`config.mk`:
```
export PLATFORM = ihp-sg13g2
export DESIGN_NAME = multiband_biquad_eq
export DESIGN_NICKNAME = d
export VERILOG_FILES = /design/src/rtl/multiband_biquad_eq.sv
export SDC_FILE = /design/constraint.sdc
export NUM_CORES = 2
export LEC_CHECK = 0
export BUFFER_PORTS_ARGS = -buffer_cell sg13g2_buf_2
export CAP_MARGIN = 0
export CORE_ASPECT_RATIO = 1.75
export CORE_UTILIZATION = 62
export DETAILED_ROUTE_END_ITERATION = 8
export GPL_ROUTABILITY_DRIVEN = 0
export PLACE_DENSITY = 0.85
export SYNTH_ARGS = -nofsm -noshare
export SYNTH_HDL_FRONTEND = slang
export SYNTH_SLANG_ARGS = --single-unit
```
`constraint.sdc`:
```
create_clock -name sclk -period 14.8 [get_ports sclk]
set_input_delay 2.96 -clock sclk [delete_from_list [all_inputs] [get_ports sclk]]
set_output_delay 2.96 -clock sclk [all_outputs]
set_load 0.05 [all_outputs]
```
`src/rtl/multiband_biquad_eq.sv`:
```
// multiband_biquad_eq: N-band time-multiplexed direct-form-I biquad equalizer with saturated mix
module multiband_biquad_eq #(
  parameter int NUM_BANDS = 3,
  parameter int W = 23,
  parameter int CW = 23,
  parameter int FRAC = 20,
  localparam int AW = $clog2(NUM_BANDS*5)
) (
  input  logic                   sclk,
  input  logic                   rst,
  input  logic                   enable,
  input  logic signed [W-1:0]    uk,
  input  logic                   coef_we,
  input  logic [AW-1:0]          coef_addr,
  input  logic signed [CW-1:0]   coef_data,
  input  logic [NUM_BANDS-1:0]   band_mute,
  output logic [NUM_BANDS*W-1:0] yk_band,
  output logic signed [W-1:0]    yk_mix,
  output logic                   done,
  output logic                   busy,
  output logic                   overrun,
  output logic                   coef_err
);
  localparam int BW = NUM_BANDS > 1 ? $clog2(NUM_BANDS) : 1;
  localparam int ACW = W + CW + 3;
  localparam logic signed [ACW-1:0] MAXV = {{(ACW-W+1){1'b0}}, {(W-1){1'b1}}};
  localparam logic signed [ACW-1:0] MINV = ~MAXV;
  typedef enum logic [1:0] {IDLE, MAC, STORE, MIX} state_t;
  state_t state;
  logic signed [CW-1:0] coef [NUM_BANDS*5];
  logic signed [W-1:0] yb [NUM_BANDS];
  logic signed [W-1:0] y1 [NUM_BANDS];
  logic signed [W-1:0] y2 [NUM_BANDS];
  logic signed [W-1:0] u0, u1, u2, op, res, mix;
  logic signed [W+CW-1:0] prod;
  logic signed [ACW-1:0] acc, term, acc_n;
  logic signed [W+2:0] sum;
  logic [BW-1:0] band;
  logic [2:0] tap;
  logic [AW-1:0] idx;
  logic last;
  function automatic logic signed [W-1:0] sat(input logic signed [ACW-1:0] v);
    return v > MAXV ? MAXV[W-1:0] : v < MINV ? MINV[W-1:0] : v[W-1:0];
  endfunction
  for (genvar g = 0; g < NUM_BANDS; g++) begin : g_out
    assign yk_band[g*W +: W] = yb[g];
  end
  always_comb begin
    idx = AW'(int'(band)*5 + int'(tap));
    last = band == BW'(NUM_BANDS-1);
    op = tap == 3'd0 ? u0 : tap == 3'd1 ? u1 : tap == 3'd2 ? u2 : tap == 3'd3 ? y1[band] : y2[band];
    prod = coef[idx] * op;
    term = prod;
    term = tap > 3'd2 ? -term : term;
    acc_n = tap == 3'd0 ? term : acc + term;
    res = sat(acc >>> FRAC);
    sum = '0;
    for (int i = 0; i < NUM_BANDS; i++) sum = band_mute[i] ? sum : sum + yb[i];
    mix = sat(sum);
  end
  always_ff @(posedge sclk) begin
    if (rst) begin
      state <= IDLE;
      busy <= 1'b0;
      done <= 1'b0;
      overrun <= 1'b0;
      coef_err <= 1'b0;
      yk_mix <= '0;
      u0 <= '0;
      u1 <= '0;
      u2 <= '0;
      acc <= '0;
      band <= '0;
      tap <= '0;
      for (int i = 0; i < NUM_BANDS*5; i++) coef[i] <= '0;
      for (int i = 0; i < NUM_BANDS; i++) begin
        yb[i] <= '0;
        y1[i] <= '0;
        y2[i] <= '0;
      end
    end else begin
      done <= 1'b0;
      coef_err <= coef_we && busy;
      overrun <= overrun | (enable && busy);
      if (coef_we && !busy && int'(coef_addr) < NUM_BANDS*5) coef[coef_addr] <= coef_data;
      case (state)
        IDLE: if (enable) begin
          u0 <= uk;
          busy <= 1'b1;
          band <= '0;
          tap <= '0;
          state <= MAC;
        end
        MAC: begin
          acc <= acc_n;
          tap <= tap + 3'd1;
          state <= tap == 3'd4 ? STORE : MAC;
        end
        STORE: begin
          yb[band] <= res;
          y1[band] <= res;
          y2[band] <= y1[band];
          tap <= '0;
          band <= last ? band : band + BW'(1);
          state <= last ? MIX : MAC;
        end
        default: begin
          yk_mix <= mix;
          u2 <= u1;
          u1 <= u0;
          done <= 1'b1;
          busy <= 1'b0;
          state <= IDLE;
        end
      endcase
    end
  end
endmodule

```
==> results.py <==
metrics = {
    "outcome": {
        "status": "complete, but fails checks",
        "violations": "fanout limit",
    },
    "sta": {
        "fin_crit_sh_pct": 80.6,
        "post-route-min-period_ps": 11930,
        "max_freq_mhz": 83.8,
        "setup_viol": 0,
        "drv_fanout": 1,
        "finalClockSkew_ps": 54.9,
        "fin_setup_tns_ps": 0,
        "hold_violations": 0,
        "tightest_slew_ps": 1170,
        "slew-limit-headroom_pct": 53.3,
        "rsz0062_at_grt": "no",
        "drv_slew": 0,
    },
    "synthesis": {
        "synth_common_cells": "nand2_1, o21ai_1, buf_1",
        "yosysMostFrequentCell": "nand2_1",
        "synthCells": 10754,
        "synth_flop_cell": "dfrbpq_1",
        "synth-seq-cells": 683,
        "synth_cell_types": 43,
        "yosys.area.top_type": "dfrbpq_1",
        "ys.warnings.count": 2,
        "synth_area_leaders": "dfrbpq_1, nand2_1, xnor2_1",
        "netlist_area_mm2": 0.134,
        "syn_avg_cell_area_um2": 12.4,
        "ys_seq_area_share_pct": 25.0,
        "synth_top_area_share_pct": 25.0,
    },
    "cts": {
        "cts_sinks": 683,
        "h-tree-depth": 4,
        "cts_setup_buffers": 0,
        "cts_buffer_depth": 3,
        "clk_latency_ps": 400,
        "cts_buffers": 103,
        "post_cts_resized": 0,
        "clk_pin_slew_worst_paths_ps": 30,
        "cts_tree": "built",
        "cts_hold_buf": 0,
        "cts-root-buf": "buf_16",
    },
    "grt": {
        "antenna_found_initial": 0,
        "grt_use_metal3_pct": 20.2,
        "grtUsagemetal2_pct": 44.9,
        "grt_overflow": 0,
        "grt_max_degree": 17,
        "top_usage_layer": "Metal2",
        "grt_pass1_vias": 68308,
        "grt_pass1_wl_mm": 514,
        "grt_usage_pct": 17.4,
        "grt.metal4_usage_pct": 7.65,
    },
    "route": {
        "vias": 78796,
        "drt_pre_antenna_iters": 7,
        "wire_per_inst_um": 31.7,
        "drtAntennaViolNets": 0,
        "routed_wl_mm": 350,
        "remaining_drc_errors": 0,
        "drt_iter0_markers": 8933,
        "vias_per_cell": 7.12,
    },
    "die": {
        "die_area_mm2": 0.251,
        "coreArea_mm2": 0.215,
        "row_count": 162,
        "fp.dieH_um": 649,
        "initial_utilization_pct": 62.3,
        "die_w_um": 386,
        "taps": 0,
        "pin_count": 153,
    },
    "setup_path": {
        "cp-start-kind": "flip-flop",
        "crit_path_top_delay_cell": "xnor2_1",
        "cp.required_ps": 15050,
        "criticalPathCategory": "reg2reg",
        "worst_path_most_repeated_cell": "o21ai_1",
        "end_kind": "flip-flop",
        "critPathMaxStageDelay_ps": 630,
        "arrival_ps": 12180,
        "crit_fanout": 8,
    },
    "place": {
        "place_hpwl_mm": 290,
        "portBuffers": 152,
    },
    "layout": {
        "synthToLayoutAreaGrowth_pct": 3.26,
        "diodes": 0,
        "drive_gt1_share_pct": 2.86,
        "fillers": 11138,
        "seq_area_mm2": 0.0335,
        "multi_input_area_mm2": 0.0860,
        "final_core_util_pct": 64.3,
        "final_nets": 11109,
    },
    "flow_run": {
        "maxCapViolCount": 0,
    },
    "power_and_ir_drop": {
        "leakage_nw": 5460,
        "ir_drop_mv": 1.47,
        "power_density_mw_per_mm2": 40.2,
    },
    "hold_path": {
        "min_path_type": "reg2reg",
    },
}
==> through the flow <==
step	hold slack (ps)	instance area (um2)	cells	worst slack, ps	power [mW]
after floorplan	270	139000	11436	6290	3.55
after global placement	275	133000	10947	3520	3.77
after detailed placement	284	133000	10947	3150	3.81
after CTS	284	138000	11062	3100	5.50
after global routing	295	138000	11062	2040	5.71
final	291	138000	11062	2870	5.55
==> report_power, final <==
group	internal (mW)	total (mW)	switching, mW
clock network	1.11	1.72	0.604
logic	0.414	1.25	0.838
registers	2.55	2.58	0.0295
==> layout make-up <==
class	count	area share (%)
Multi-Input combinational cell	8392	62.3
Inverter	275	1.09
Clock buffer	114	3.73
Tie cell	683	3.59
Timing Repair Buffer	914	5.01
Clock inverter	1	0.00526
Sequential cell	683	24.2
==> critical path: cells and delay by family (launching register included) <==
family	cells	cell delay, ps
XOR/XNOR	7	2230
multiplexers	3	600
AND/OR/NAND/NOR	14	2310
flip-flops	1	270
buffers and inverters	8	1640
AO/OA/AOI/OAI	29	4710
==> cell usage in the layout, fill, tap and decap left out, drive strengths merged <==
cell    count
a22oi     188
inv       276
xor2      333
mux2      226
a21oi     929
a21o      340
nand2b    175
nand2    1869
nor4       42
and3       49
and2      216
nor2b     161
tiehi     683
a221oi    112
mux4       99
o21ai    1080
dfrbpq    683
nor3      247
or4        13
xnor2     902
nor2      935
nand3b     33
buf      1028
or2        90
or3        44
and4       27
nand3     212
nand4      70
==> cell families after synthesis <==
| kind of cell | count (synthesis) | synth area share (%) |
|---|---|---|
| and+or+nand+nor | 4183 | 25.4 |
| AOI/OAI and AO/OA | 2649 | 19.7 |
| other | 1 | 0.00543 |
| buffers and inverters | 1678 | 10.6 |
| muxes | 325 | 5.89 |
| DFF | 683 | 25.0 |
| xor gates and xnor gates | 1235 | 13.4 |
==> layer usage <==
metal	wire, um	part of all wire (%)	up-vias
Metal2	161000	46	35707
Metal1	-	-	36061
Metal5	1440	0.41	-
Metal3	115000	33	6665
Metal4	72400	21	363
==> final timing paths <==
kind / endpoint / cells past startpoint / from / slack (ps)
min: coef[2][11]$_SDFFCE_PN0P_ / 2 / coef[2][11]$_SDFFCE_PN0P_ / 290
max reg2reg: acc[46]$_SDFFE_PP0P_ / 61 / band[1]$_SDFFE_PP0P_ / 2870
min reg2reg: coef[2][11]$_SDFFCE_PN0P_ / 2 / coef[2][11]$_SDFFCE_PN0P_ / 290
max: acc[46]$_SDFFE_PP0P_ / 61 / band[1]$_SDFFE_PP0P_ / 2870
==> flip-flops by register name, summed over array words and instances, names as in the netlist, 3 cells and up, named ones only <==
name,count
acc,49
coef,345
tap,3
u0,23
u1,23
u2,23
y1,92
y2,92
yk_mix,23
Power figures use the tool's default switching activity.
